File: config.mk
export PLATFORM = ihp-sg13g2
export DESIGN_NAME = alu_mdu
export DESIGN_NICKNAME = d
export VERILOG_FILES = /design/src/rtl/alu_mdu_pkg.sv /design/src/rtl/alu_mdu_core.sv /design/src/rtl/alu_mdu.sv
export SDC_FILE = /design/constraint.sdc
export NUM_CORES = 1
export LEC_CHECK = 0
export ABC_AREA = 1
export BUFFER_PORTS_ARGS = -buffer_cell sg13g2_buf_2
export CAP_MARGIN = 20
export CORE_AREA = 20 20 253 303
export DETAILED_ROUTE_END_ITERATION = 10
export DIE_AREA = 0 0 273 323
export GPL_ROUTABILITY_DRIVEN = 0
export PLACE_DENSITY = 0.83
export SLEW_MARGIN = 20
export SYNTH_ARGS = -nofsm -noshare
export SYNTH_HDL_FRONTEND = slang
export SYNTH_SLANG_ARGS = --single-unit
File: constraint.sdc
create_clock -name clk -period 4.3 [get_ports clk]
set_clock_uncertainty 0.1 [all_clocks]
set_input_delay 0.645 -clock clk [delete_from_list [all_inputs] [get_ports clk]]
set_output_delay 0.645 -clock clk [all_outputs]
set_load 0.05 [all_outputs]
File: src/rtl/alu_mdu_pkg.sv
// Shared op-codes, FSM states and MDU command type for the EX-stage ALU/MDU.
package alu_mdu_pkg;

  localparam int unsigned OP_W = 6;

  localparam logic [OP_W-1:0] OP_SLL   = 6'h00;
  localparam logic [OP_W-1:0] OP_SRL   = 6'h02;
  localparam logic [OP_W-1:0] OP_SRA   = 6'h03;
  localparam logic [OP_W-1:0] OP_LUI   = 6'h0F;
  localparam logic [OP_W-1:0] OP_MFHI  = 6'h10;
  localparam logic [OP_W-1:0] OP_MTHI  = 6'h11;
  localparam logic [OP_W-1:0] OP_MFLO  = 6'h12;
  localparam logic [OP_W-1:0] OP_MTLO  = 6'h13;
  localparam logic [OP_W-1:0] OP_MULT  = 6'h18;
  localparam logic [OP_W-1:0] OP_MULTU = 6'h19;
  localparam logic [OP_W-1:0] OP_DIV   = 6'h1A;
  localparam logic [OP_W-1:0] OP_DIVU  = 6'h1B;
  localparam logic [OP_W-1:0] OP_ADD   = 6'h20;
  localparam logic [OP_W-1:0] OP_ADDU  = 6'h21;
  localparam logic [OP_W-1:0] OP_SUBU  = 6'h23;
  localparam logic [OP_W-1:0] OP_AND   = 6'h24;
  localparam logic [OP_W-1:0] OP_OR    = 6'h25;
  localparam logic [OP_W-1:0] OP_XOR   = 6'h26;
  localparam logic [OP_W-1:0] OP_NOR   = 6'h27;
  localparam logic [OP_W-1:0] OP_SLT   = 6'h2A;
  localparam logic [OP_W-1:0] OP_SLTU  = 6'h2B;

  typedef enum logic [1:0] {ST_IDLE, ST_ITER, ST_FIX, ST_DONE} mdu_state_e;

  typedef enum logic [2:0] {
    MDU_NONE, MDU_MULT, MDU_MULTU, MDU_DIV, MDU_DIVU, MDU_MTHI, MDU_MTLO
  } mdu_op_e;

endpackage

File: src/rtl/alu_mdu_core.sv
// Iterative multiply/divide unit: shift-add multiply, restoring divide, sign fix-up
// on magnitudes, and the architectural HI/LO registers.
module mdu_core
  import alu_mdu_pkg::*;
#(
  parameter int unsigned WIDTH = 32
) (
  input  logic             clk,
  input  logic             rst,
  input  logic             start_i,
  input  mdu_op_e          op_i,
  input  logic [WIDTH-1:0] a_i,
  input  logic [WIDTH-1:0] b_i,
  output logic             busy_o,
  output logic             done_o,
  output logic [WIDTH-1:0] hi_o,
  output logic [WIDTH-1:0] lo_o
);

  localparam int unsigned CNT_W = $clog2(WIDTH + 1);

  mdu_state_e         state_q;
  logic [2*WIDTH-1:0] acc_q;
  logic [WIDTH-1:0]   opb_q;
  logic [CNT_W-1:0]   cnt_q;
  logic               is_div_q, neg_q_q, neg_r_q, div0_q;
  logic [WIDTH-1:0]   hi_q, lo_q;
  logic               busy_q, done_q;

  logic               can_accept_c, is_mul_c, is_div_c, is_signed_c;
  logic [WIDTH-1:0]   mag_a_c, mag_b_c;
  logic [WIDTH:0]     mul_sum_c;
  logic [2*WIDTH-1:0] mul_next_c, div_next_c, prod_c;
  logic [2*WIDTH:0]   div_sh_c;
  logic [WIDTH:0]     trial_c;
  logic [WIDTH-1:0]   quo_c, rem_c;

  always_comb begin
    can_accept_c = (state_q == ST_IDLE) || (state_q == ST_DONE);
    is_mul_c     = (op_i == MDU_MULT) || (op_i == MDU_MULTU);
    is_div_c     = (op_i == MDU_DIV)  || (op_i == MDU_DIVU);
    is_signed_c  = (op_i == MDU_MULT) || (op_i == MDU_DIV);
    mag_a_c      = (is_signed_c && a_i[WIDTH-1]) ? -a_i : a_i;
    mag_b_c      = (is_signed_c && b_i[WIDTH-1]) ? -b_i : b_i;
    // Multiply: conditional add into upper half, then shift the whole accumulator right
    mul_sum_c    = {1'b0, acc_q[2*WIDTH-1:WIDTH]} + {1'b0, (acc_q[0] ? opb_q : WIDTH'(0))};
    mul_next_c   = {mul_sum_c, acc_q[WIDTH-1:1]};
    // Divide: shift {rem,quo} left, trial-subtract divisor, keep result if non-negative
    div_sh_c     = {acc_q, 1'b0};
    trial_c      = div_sh_c[2*WIDTH:WIDTH] - {1'b0, opb_q};
    div_next_c   = trial_c[WIDTH] ? div_sh_c[2*WIDTH-1:0]
                                  : {trial_c[WIDTH-1:0], div_sh_c[WIDTH-1:1], 1'b1};
    prod_c       = neg_q_q ? -acc_q : acc_q;
    quo_c        = neg_q_q ? -acc_q[WIDTH-1:0] : acc_q[WIDTH-1:0];
    rem_c        = neg_r_q ? -acc_q[2*WIDTH-1:WIDTH] : acc_q[2*WIDTH-1:WIDTH];
  end

  always_ff @(posedge clk or posedge rst) begin
    if (rst) begin
      state_q  <= ST_IDLE;
      acc_q    <= '0;
      opb_q    <= '0;
      cnt_q    <= '0;
      is_div_q <= 1'b0;
      neg_q_q  <= 1'b0;
      neg_r_q  <= 1'b0;
      div0_q   <= 1'b0;
      hi_q     <= '0;
      lo_q     <= '0;
      busy_q   <= 1'b0;
      done_q   <= 1'b0;
    end else begin
      done_q <= 1'b0;
      case (state_q)
        ST_IDLE, ST_DONE: begin
          state_q <= ST_IDLE;
          if (start_i && can_accept_c && (is_mul_c || is_div_c)) begin
            is_div_q <= is_div_c;
            neg_q_q  <= is_signed_c && (a_i[WIDTH-1] ^ b_i[WIDTH-1]);
            neg_r_q  <= is_signed_c && a_i[WIDTH-1];
            opb_q    <= mag_b_c;
            cnt_q    <= CNT_W'(WIDTH);
            busy_q   <= 1'b1;
            if (is_div_c && (b_i == '0)) begin
              // Divide by zero skips iteration; raw dividend is parked for HI
              div0_q  <= 1'b1;
              acc_q   <= {a_i, WIDTH'(0)};
              state_q <= ST_FIX;
            end else begin
              div0_q  <= 1'b0;
              acc_q   <= {WIDTH'(0), mag_a_c};
              state_q <= ST_ITER;
            end
          end else if (start_i && (op_i == MDU_MTHI)) begin
            hi_q <= a_i;
          end else if (start_i && (op_i == MDU_MTLO)) begin
            lo_q <= a_i;
          end
        end
        ST_ITER: begin
          acc_q <= is_div_q ? div_next_c : mul_next_c;
          cnt_q <= cnt_q - CNT_W'(1);
          if (cnt_q == CNT_W'(1)) state_q <= ST_FIX;
        end
        ST_FIX: begin
          if (div0_q) begin
            hi_q <= acc_q[2*WIDTH-1:WIDTH];
            lo_q <= '1;
          end else if (is_div_q) begin
            hi_q <= rem_c;
            lo_q <= quo_c;
          end else begin
            {hi_q, lo_q} <= prod_c;
          end
          busy_q  <= 1'b0;
          done_q  <= 1'b1;
          state_q <= ST_DONE;
        end
        default: state_q <= ST_IDLE;
      endcase
    end
  end

  assign busy_o = busy_q;
  assign done_o = done_q;
  assign hi_o   = hi_q;
  assign lo_o   = lo_q;

endmodule

File: src/rtl/alu_mdu.sv
// EX-stage ALU: same-cycle combinational ops plus the iterative MDU with HI/LO.
module alu_mdu
  import alu_mdu_pkg::*;
#(
  parameter int unsigned WIDTH  = 32,
  parameter int unsigned SHW    = $clog2(WIDTH),
  parameter int unsigned CTRL_W = 6
) (
  input  logic              clk,
  input  logic              rst,
  input  logic [CTRL_W-1:0] alu_ctrl,
  input  logic [WIDTH-1:0]  a,
  input  logic [WIDTH-1:0]  b,
  input  logic              start,
  output logic [WIDTH-1:0]  c,
  output logic              zero,
  output logic              busy,
  output logic              done,
  output logic [WIDTH-1:0]  hi,
  output logic [WIDTH-1:0]  lo
);

  logic [WIDTH-1:0] res_c;
  logic [SHW-1:0]   shamt_c;
  mdu_op_e          mdu_op_c;

  assign shamt_c = a[SHW-1:0];

  always_comb begin
    res_c    = '0;
    mdu_op_c = MDU_NONE;
    case (alu_ctrl)
      CTRL_W'(OP_ADD), CTRL_W'(OP_ADDU): res_c = a + b;
      CTRL_W'(OP_SUBU):  res_c = a - b;
      CTRL_W'(OP_AND):   res_c = a & b;
      CTRL_W'(OP_OR):    res_c = a | b;
      CTRL_W'(OP_XOR):   res_c = a ^ b;
      CTRL_W'(OP_NOR):   res_c = ~(a | b);
      CTRL_W'(OP_SLT):   res_c = WIDTH'($signed(a) < $signed(b));
      CTRL_W'(OP_SLTU):  res_c = WIDTH'(a < b);
      CTRL_W'(OP_LUI):   res_c = {b[WIDTH/2-1:0], (WIDTH/2)'(0)};
      CTRL_W'(OP_SLL):   res_c = b << shamt_c;
      CTRL_W'(OP_SRL):   res_c = b >> shamt_c;
      CTRL_W'(OP_SRA):   res_c = $signed(b) >>> shamt_c;
      CTRL_W'(OP_MFHI):  res_c = hi;
      CTRL_W'(OP_MFLO):  res_c = lo;
      CTRL_W'(OP_MULT):  mdu_op_c = MDU_MULT;
      CTRL_W'(OP_MULTU): mdu_op_c = MDU_MULTU;
      CTRL_W'(OP_DIV):   mdu_op_c = MDU_DIV;
      CTRL_W'(OP_DIVU):  mdu_op_c = MDU_DIVU;
      CTRL_W'(OP_MTHI):  mdu_op_c = MDU_MTHI;
      CTRL_W'(OP_MTLO):  mdu_op_c = MDU_MTLO;
      default: ;
    endcase
  end

  assign c    = res_c;
  assign zero = (a == b);

  mdu_core #(.WIDTH(WIDTH)) u_mdu (
    .clk     (clk),
    .rst     (rst),
    .start_i (start),
    .op_i    (mdu_op_c),
    .a_i     (a),
    .b_i     (b),
    .busy_o  (busy),
    .done_o  (done),
    .hi_o    (hi),
    .lo_o    (lo)
  );

endmodule

### After elaboration in Yosys (flattened, before gate mapping)

Index checks and enable logic that the tools add are counted.

| storage, ports and cells | value |
|---|---|
| input port bits | 73 |
| word-level logic and storage cells | 128 |
| output and inout bits | 99 |
| register bits | 174 |

| operators by class | value |
|---|---|
| add/sub/neg operators | 10 |
| shift operators | 3 |
| multiplexer cells | 34 |
| reduce and logical (&&, ||, !) cells | 25 |
| eq/ne operators | 37 |
| bitwise operators | 5 |
| $lt $le $gt $ge | 2 |

Operators with widths:

| operator | number |
|---|---|
| 32-bit 2-to-1 mux | 14 |
| 32-bit case mux with 14 select lines | 1 |
| 64-bit 2-to-1 mux | 5 |
| 32-bit negator | 4 |
| 32-bit case mux with 2 select lines | 2 |
| 64-bit case mux with 2 select lines | 1 |
| 32-bit less-than comparator | 2 |
| 64-bit negator | 1 |
| 6-bit == test, second input constant | 9 |
| 6-bit by 5-bit == test with 1-bit output, second input constant | 8 |
| 32-bit by 32-bit adder with 33-bit output | 1 |
| 33-bit by 32-bit subtractor with 33-bit output | 1 |
| 32-bit adder | 1 |
| 32-bit bitwise AND | 1 |
| 32-bit == test | 1 |
| 32-bit logical NOT | 1 |
| 32-bit inverter | 1 |
| 32-bit OR | 1 |
| 32-bit by 5-bit << shifter with 32-bit output | 1 |
| 32-bit by 5-bit right shift with 32-bit output | 1 |
| 32-bit by 5-bit >>> shifter with 32-bit output | 1 |
| 32-bit subtractor | 1 |
| 32-bit bitwise XOR | 1 |
| 3-bit case mux with 6 select lines | 1 |
| 27 further kinds | 55 |

### Logic depth before layout (Yosys ltp)

Gate-level depths: netlist (run 1).

| logic depth | value |
|---|---|
| depth in word-level cells | 9 |
| mapped depth | 45 |

### By module

A second synthesis (run 1) with hierarchy kept.

| second synthesis, totals | value |
|---|---|
| cell total of the unflattened synthesis | 3987 |
| area total of the unflattened synthesis | 40948.1 um^2 |

By module, submodules not included:

| module | cells an instance | times used | area each (um^2) | sequential area each (um^2) |
|---|---|---|---|---|
| mdu_core | 2326 | 1 | 26723.4 | 8524.1 |
| alu_mdu | 1661 | 1 | 14224.7 | 0.0 |

### Worst setup path before layout (run 1)

Ideal clock, no wire load.

| path | value |
|---|---|
| kind | in2out |
| start point | in a[1] |
| end point | out c[28] |
| arrival | 3.448 ns |
| path buffers | 1 |
| cell stages on the path | 36 |
| setup slack | 0.107 ns |
| cell sequence | buf_4 > inv_4 > nand2_1 > nand2_2 > nor2_1 > nor2_1 > a21oi_1 > nand2_1 > nand2_1 > nand2_1 > nand2b_1 > nand3_1 > nand2b_1 > nand3_1 > nand2b_1 > nand2_1 > inv_1 > a21oi_1 > nand2b_1 > nand3_1 > nand2_1 > o21ai_1 > nand3_1 > nand2_1 > inv_1 > o21ai_1 > nand2_1 > nand2b_1 > nand2_1 > nand2b_1 > nand2_1 > nand2b_1 > nand3_1 > nand3_1 > nand2_1 > o21ai_1 |

| between the ends | value |
|---|---|
| cells in the longest elaborated chain, start to end | 2 |

RTL lines:

| what | RTL line | source |
|---|---|---|
| start: declaration | alu_mdu.sv:12 | `input logic [WIDTH-1:0] a,` |
| 32-bit subtractor, or another cell as far along | alu_mdu.sv:34 | `CTRL_W'(OP_SUBU): res_c = a - b;` |
| 32-bit case mux with 14 select lines (*) | alu_mdu.sv:32 | `case (alu_ctrl)` |
| end: declaration | alu_mdu.sv:15 | `output logic [WIDTH-1:0] c,` |

Mark *: on every way between the ends. The rest lies on a longest branch, timed or not.

### Worst setup path after layout (run 1)

| path | value |
|---|---|
| start point | in b[1] |
| end point | out c[28] |

| between the ends | value |
|---|---|
| cells in the longest elaborated chain, start to end | 2 |

RTL lines:

| what | RTL line | source |
|---|---|---|
| start: declaration | alu_mdu.sv:13 | `input logic [WIDTH-1:0] b,` |
| 32-bit subtractor, or another cell as far along | alu_mdu.sv:34 |  |
| 32-bit case mux with 14 select lines (*) | alu_mdu.sv:32 |  |

Marks and branches as above.

==> run metrics, run 1 <==
unique cell type count in the Yosys netlist 36; Vias per Instance 7.135; Top Ports 172; Required @ worst endpoint 3.56 ns; GRT Util Overall 20.53%; synthesized area 0.04125 mm2; area grow syn2layout 10.08%; fin area 0.04541 mm2; Final ANT Viol Nets 0; Yosys reg bits 174; prevailing post-synth register cell dfrbpq_1; slowest stage delay, CP 0.19 ns; count leader, synth nand2_1; wirelength, routed 143200 um; first-pass GRT wire length 203600 um; failing checks max-fanout violations, negative setup slack; CP arrival 3.71 ns; starting density of the core 63.35%; number of global-route vias before repair 27.23k; fmax 224.5 MHz; Comb pwr share 50.1%; worst-skew pair later-pin latency 0.31 ns; crit start category primary input; register share of total power 31.4%; largest net degree at the start of global routing 17; via count 30.83k; top post-synthesis cells by count nand2_1, nor2_1, inv_1, a21oi_1, o21ai_1; worst slack, placed -0.1281 ns; Reg clk slew, reported paths 0.02 ns; Sw Pwr 5752 uW; leading area contributor after synthesis dfrbpq_1; Placeable Area 0.06512 mm2; Post-DP HPWL 116700 um; Int Power 6889 uW; Hold-fix buffers, CTS 0; Final period util 103.6%; Crit Path Class primary input to primary output; Clk pwr share 18.5%; Slew Viols, Final 0; Post-Syn Area per Cell 10.39 um2; Die Span Y 323 um; YS warnings 1; Post-Syn Instances 3970; Inserted Clock Buffers 49; Sink Count 174; Tap Cells 0; sequential-to-total area share from yosys stat 20.67%; max-fanout violation count 1; setup ws final -0.1539 ns; Placed Area 0.04222 mm2; Fin. Hold Viols 0; main area contributors after synthesis dfrbpq_1, nand2_1, a21oi_1, nor2_1, o21ai_1; Die X-Extent 273 um; final setup TNS -0.5476 ns; routed len/inst 33.14 um; clock root cell buf_16; post-layout util 69.74%; Die Area 0.08818 mm2; Crit. End Element primary output; std cell rows 74; pwr dens 278.4 mW/mm2; worst-path maximum fanout 4; # setup viols final 5; # port buffers 171; worst slew pin tran 0.4898 ns; hold crit path type register to register; GR Overflow Total 0; initial antenna violation count 0; Synth top area share 20.67%; final net count 4382; net count of the mapped netlist 4043; CTS tree built; deepest clock path buffer count 3; Sw Ratio 45.50%; outcome complete, but fails checks; DRT iter0 DRCs 3552; unrepaired setup endpoints after global routing true; worst relative slew slack 80.46%; drc violations 0; critical path's slowest cell buf_4; Antenna diodes 0; H-tree Lvls 5; Period minus WS final 4.454 ns; Max-cap violations 0; maximum VDD drop 10.48 mV; layout cell share with drive strength beyond 1 8.655%; Leak 1.469 uW; hold_ws 0.1971 ns; drt pass-1 iters 5
[logic make-up (layout without fill, tap and decap cells)]
family | count (synthesis) | after routing | share of synthesized area [%]
and+or+nand+nor | 1850 | 1850 | 36.06
AOI/OAI and AO/OA | 1011 | 1011 | 23.65
buffers and inverters | 800 | 1151 | 14.63
DFF | 174 | 174 | 20.67
xor gates and xnor gates | 107 | 107 | 3.765
muxes | 28 | 28 | 1.232
[area by class of cell]
class	count	area, um2
Fill cell	3443	19710
Inverter	483	2716
Multi-Input combinational cell	2996	26930
Clock inverter	14	76.20
Clock buffer	49	2223
Sequential cell	174	8524
Timing Repair Buffer	605	4939
[flip-flops by register name (all words and copies together) (netlist names)]
| signal | count |
|---|---|
| u_mdu.done_o | 1 |
| u_mdu.busy_o | 1 |
| u_mdu.is_div_q | 1 |
| u_mdu.neg_q_q | 1 |
| u_mdu.acc_q | 64 |
| u_mdu.state_q | 2 |
| u_mdu.hi_o | 32 |
| u_mdu.cnt_q | 6 |
| u_mdu.lo_o | 32 |
| u_mdu.opb_q | 32 |
| u_mdu.neg_r_q | 1 |
| u_mdu.div0_q | 1 |
[through the flow]
stage          cells  total power, uW
2_1_floorplan   3970             8242
3_3_place_gp    4200             9788
3_5_place_dp    4200             9898
4_1_cts         4294            12330
5_1_grt         4321            13260
6_report        4321            12640
[power by group through the flow]
stage	sequential (uW)	clock (uW)	combinational [uW]
global route	4000	2390	6870
detailed placement	3930	0	5970
global placement	3920	0	5860
CTS	3930	2310	6090
floorplan	4020	0	4220
finish	3970	2340	6340
[what timing repair did]
| action | in CTS | in global routing |
|---|---|---|
| setup buffers | 31 | 32 |
| setup endpoints to repair | 4 | 66 |
| gates cloned | 0 | 0 |
| gates resized for setup | 12 | 94 |
| pin swaps | 5 | 25 |
[cells in the final DEF, fill, tap and decap left out, types with 157 or more instances in the layout]
master    netlist  final
dfrbpq_1      174    174
inv_1         456    467
nand3_1       230    230
buf_1         236    410
o21ai_1       341    341
nor2_1        536    529
a21oi_1       447    441
buf_2          11    179
a22oi_1       157    157
nand2_1       702    660
[per-layer routing]
layer	routed length, um	vias to the layer above	track usage [%]
Metal1	-	13860	-
Metal5	2722	-	0.6747
Metal3	54350	2956	28.26
Metal2	53270	13700	45.38
Metal4	32870	311	10.51
[path summary, 6_finish.rpt]
check	startpoint	endpoint	slack [ns]	cells past startpoint
worst max register to register	u_mdu.acc_q[2]	u_mdu.hi_o[26]	0.25	39
worst min register to register	u_mdu.cnt_q[5]	u_mdu.cnt_q[5]	0.20	2
worst min-delay path	u_mdu.cnt_q[5]	u_mdu.cnt_q[5]	0.20	2
worst max-delay path	b[1]	c[28]	-0.15	38
min in group asynchronous	rst	u_mdu.acc_q[15]	0.52	2
max in group asynchronous	rst	u_mdu.opb_q[10]	2.51	6
[critical path, delay by kind of cell]
| family | cells | cell delay, ns |
|---|---|---|
| AOI/OAI and AO/OA | 5 | 0.61 |
| buffers and inverters | 6 | 0.47 |
| and+or+nand+nor | 27 | 1.96 |
No activity file was read; power rests on OpenSTA's default activity.
==> run 2: changes to the inputs <==
--- a/config.mk
+++ b/config.mk
@@ -9,10 +9,12 @@
 export BUFFER_PORTS_ARGS = -buffer_cell sg13g2_buf_2
 export CAP_MARGIN = 20
 export CORE_AREA = 20 20 253 303
+export CTS_CLUSTER_SIZE = 4
 export DETAILED_ROUTE_END_ITERATION = 10
 export DIE_AREA = 0 0 273 323
 export GPL_ROUTABILITY_DRIVEN = 0
 export PLACE_DENSITY = 0.83
+export REMOVE_ABC_BUFFERS = 1
 export SLEW_MARGIN = 20
 export SYNTH_ARGS = -nofsm -noshare
 export SYNTH_HDL_FRONTEND = slang
==> run 2 against run 1 <==
  * Core utilization up 0.55 points
  * The run still ends with max-fanout violations, negative setup slack unresolved
  * Die area unchanged
  * Total power up 0.80%
==> run metrics, run 2 (synthesis results as in run 1) <==
Period minus WS final 4.381 ns (-0.07324 ns); register share of total power 31.1% (-0.3 points); Largest register FFs 64 (unchanged); DRT iter0 DRCs 3739 (+5.3%); Crit. End Element primary output; H-tree Lvls 5 (unchanged); min-delay src u_mdu.cnt_q[5]; Int Power 6941 uW (+0.75%); routed len/inst 32.29 um (-2.6%); initial antenna violation count 0 (unchanged); post-layout util 70.28% (+0.55 points); Leak 1.454 uW (-0.96%); first-pass GRT wire length 200400 um (-1.6%); Sink Count 174 (unchanged); max-fanout violation count 1 (unchanged); CTS tree built; setup ws final -0.08066 ns (+0.07324 ns); Die Span Y 323 um (unchanged); Inserted Clock Buffers 49 (unchanged); GRT Util Overall 20.07% (-0.45 points); # setup viols final 1 (-4); Tap Cells 0 (unchanged); fin cells 4368 (+1.1%); worst-path maximum fanout 4 (unchanged); worst relative slew slack 79.05% (-1.4 points); starting density of the core 63.35% (unchanged); power after layout 12740 uW (+0.80%); crit start category primary input; drt pass-1 iters 6 (+1); Max-cap violations 0 (unchanged); fmax 228.3 MHz (+1.7%); GR Overflow Total 0 (unchanged); unrepaired setup endpoints after global routing true; Die Area 0.08818 mm2 (unchanged); DP Cell Count 4237 (+0.88%); drc violations 0 (unchanged); maximum VDD drop 23.40 mV (+120%); wirelength, routed 141000 um (-1.5%); Vias per Instance 7.144 (+0.12%); Fin. Hold Viols 0 (unchanged); Reg clk slew, reported paths 0.02 ns (about the same); CP arrival 3.64 ns (-0.07 ns); final setup TNS -0.08066 ns (+0.4670 ns); Hold-fix buffers, CTS 0 (unchanged); Final ANT Viol Nets 0 (unchanged); Crit Path Class primary input to primary output; Die X-Extent 273 um (unchanged); worst-skew pair later-pin latency 0.30 ns (about the same); Sw Ratio 45.52% (about the same); critical path's slowest cell buf_2; Antenna diodes 0 (unchanged); clock root cell buf_16; failing checks max-fanout violations, negative setup slack; Final period util 101.9% (-1.7 points); largest net degree at the start of global routing 17 (unchanged); pwr dens 278.5 mW/mm2 (about the same); Required @ worst endpoint 3.56 ns (about the same); slowest stage delay, CP 0.17 ns (-0.02 ns); FF-to-FF Start u_mdu.acc_q[1]; std cell rows 74 (unchanged); hold crit path type register to register; Top cell by count, worst path buf_1; outcome complete, but fails checks; Comb pwr share 50.7% (+0.6 points); most frequent cells in the layout nand2_1, nor2_1, inv_1; worst slew pin tran 0.5254 ns (+0.03557 ns); Critical path origin b[1]; Metal2 WL 54750 um (+2.8%); worst slack, placed -0.1003 ns (+0.02783 ns); Placeable Area 0.06512 mm2 (unchanged); number of global-route vias before repair 27.02k (-0.79%); WL Metal4 29780 um (-9.4%); Top Ports 172 (unchanged); layout cell share with drive strength beyond 1 8.356% (-0.30 points); Post-DP HPWL 115200 um (-1.3%); Metal3 routed WL 54480 um (+0.24%); final net count 4429 (+1.1%); Slew Viols, Final 0 (unchanged); Most flops, register u_mdu.acc_q; Clk pwr share 18.2% (-0.3 points); via count 31.21k (+1.2%); Sw Pwr 5802 uW (+0.87%); most common cell after layout, fill and taps aside nand2_1; area grow syn2layout 10.94%; # port buffers 171 (unchanged); deepest clock path buffer count 3 (unchanged)
-- run 2: final cells by class --
type                       instances  area (um2)
clock buffer                      49        2223
clock inverter                    14       76.20
fill                            3400       19350
inverter                         483        2725
multi-input combinational       2996       26900
sequential                       174        8526
timing repair buffer             652        5316
-- run 2: critical path: cells and delay by family --
family / cells / cell delay, ns
buffers and inverters: 31 / 2.23
AO/OA/AOI/OAI: 3 / 0.34
AND/OR/NAND/NOR: 5 / 0.42
-- run 2: per-layer routing --
layer   up-vias  GRT usage, %  part of all wire (%)
Metal4      277         8.361                    21
Metal1    13980             -                     -
Metal5        -        0.2959                   1.4
Metal3     3072         27.93                    39
Metal2    13880         46.36                    39
-- run 2: stage by stage --
stage | hold slack, ns | cell area [um2]
3_5_place_dp | 0.1871 | 42570
5_1_grt | 0.2125 | 45770
6_report | 0.2029 | 45770
4_1_cts | 0.1993 | 44920
3_3_place_gp | 0.1901 | 42570
2_1_floorplan | 0.1709 | 37930
-- run 2: timing repair --
item / CTS / global route
endpoints found under the setup margin: 4 / 85
pin swaps: 2 / 30
setup buffers: 2 / 66
hold endpoints to repair: 0 / 0
resized for setup: 7 / 70
-- run 2: power groups by stage --
| stage | Sequential, uW | Clock (uW) | Combinational, uW |
|---|---|---|---|
| 5_1_grt | 4000 | 2370 | 6990 |
| 3_3_place_gp | 3920 | 0 | 5960 |
| 2_1_floorplan | 4170 | 0 | 3710 |
| 3_5_place_dp | 3920 | 0 | 6080 |
| 6_report | 3960 | 2320 | 6460 |
| 4_1_cts | 3920 | 2300 | 6170 |
-- run 2: path summary, 6_finish.rpt --
kind | slack (ns) | depth (start not counted) | to
max | -0.08 | 39 | c[3]
min | 0.20 | 2 | u_mdu.cnt_q[5]
max reg2reg | 0.04 | 42 | u_mdu.hi_o[31]
min reg2reg | 0.20 | 2 | u_mdu.cnt_q[5]
max in group asynchronous | 2.47 | 6 | u_mdu.acc_q[28]
min in group asynchronous | 0.82 | 3 | u_mdu.opb_q[20]
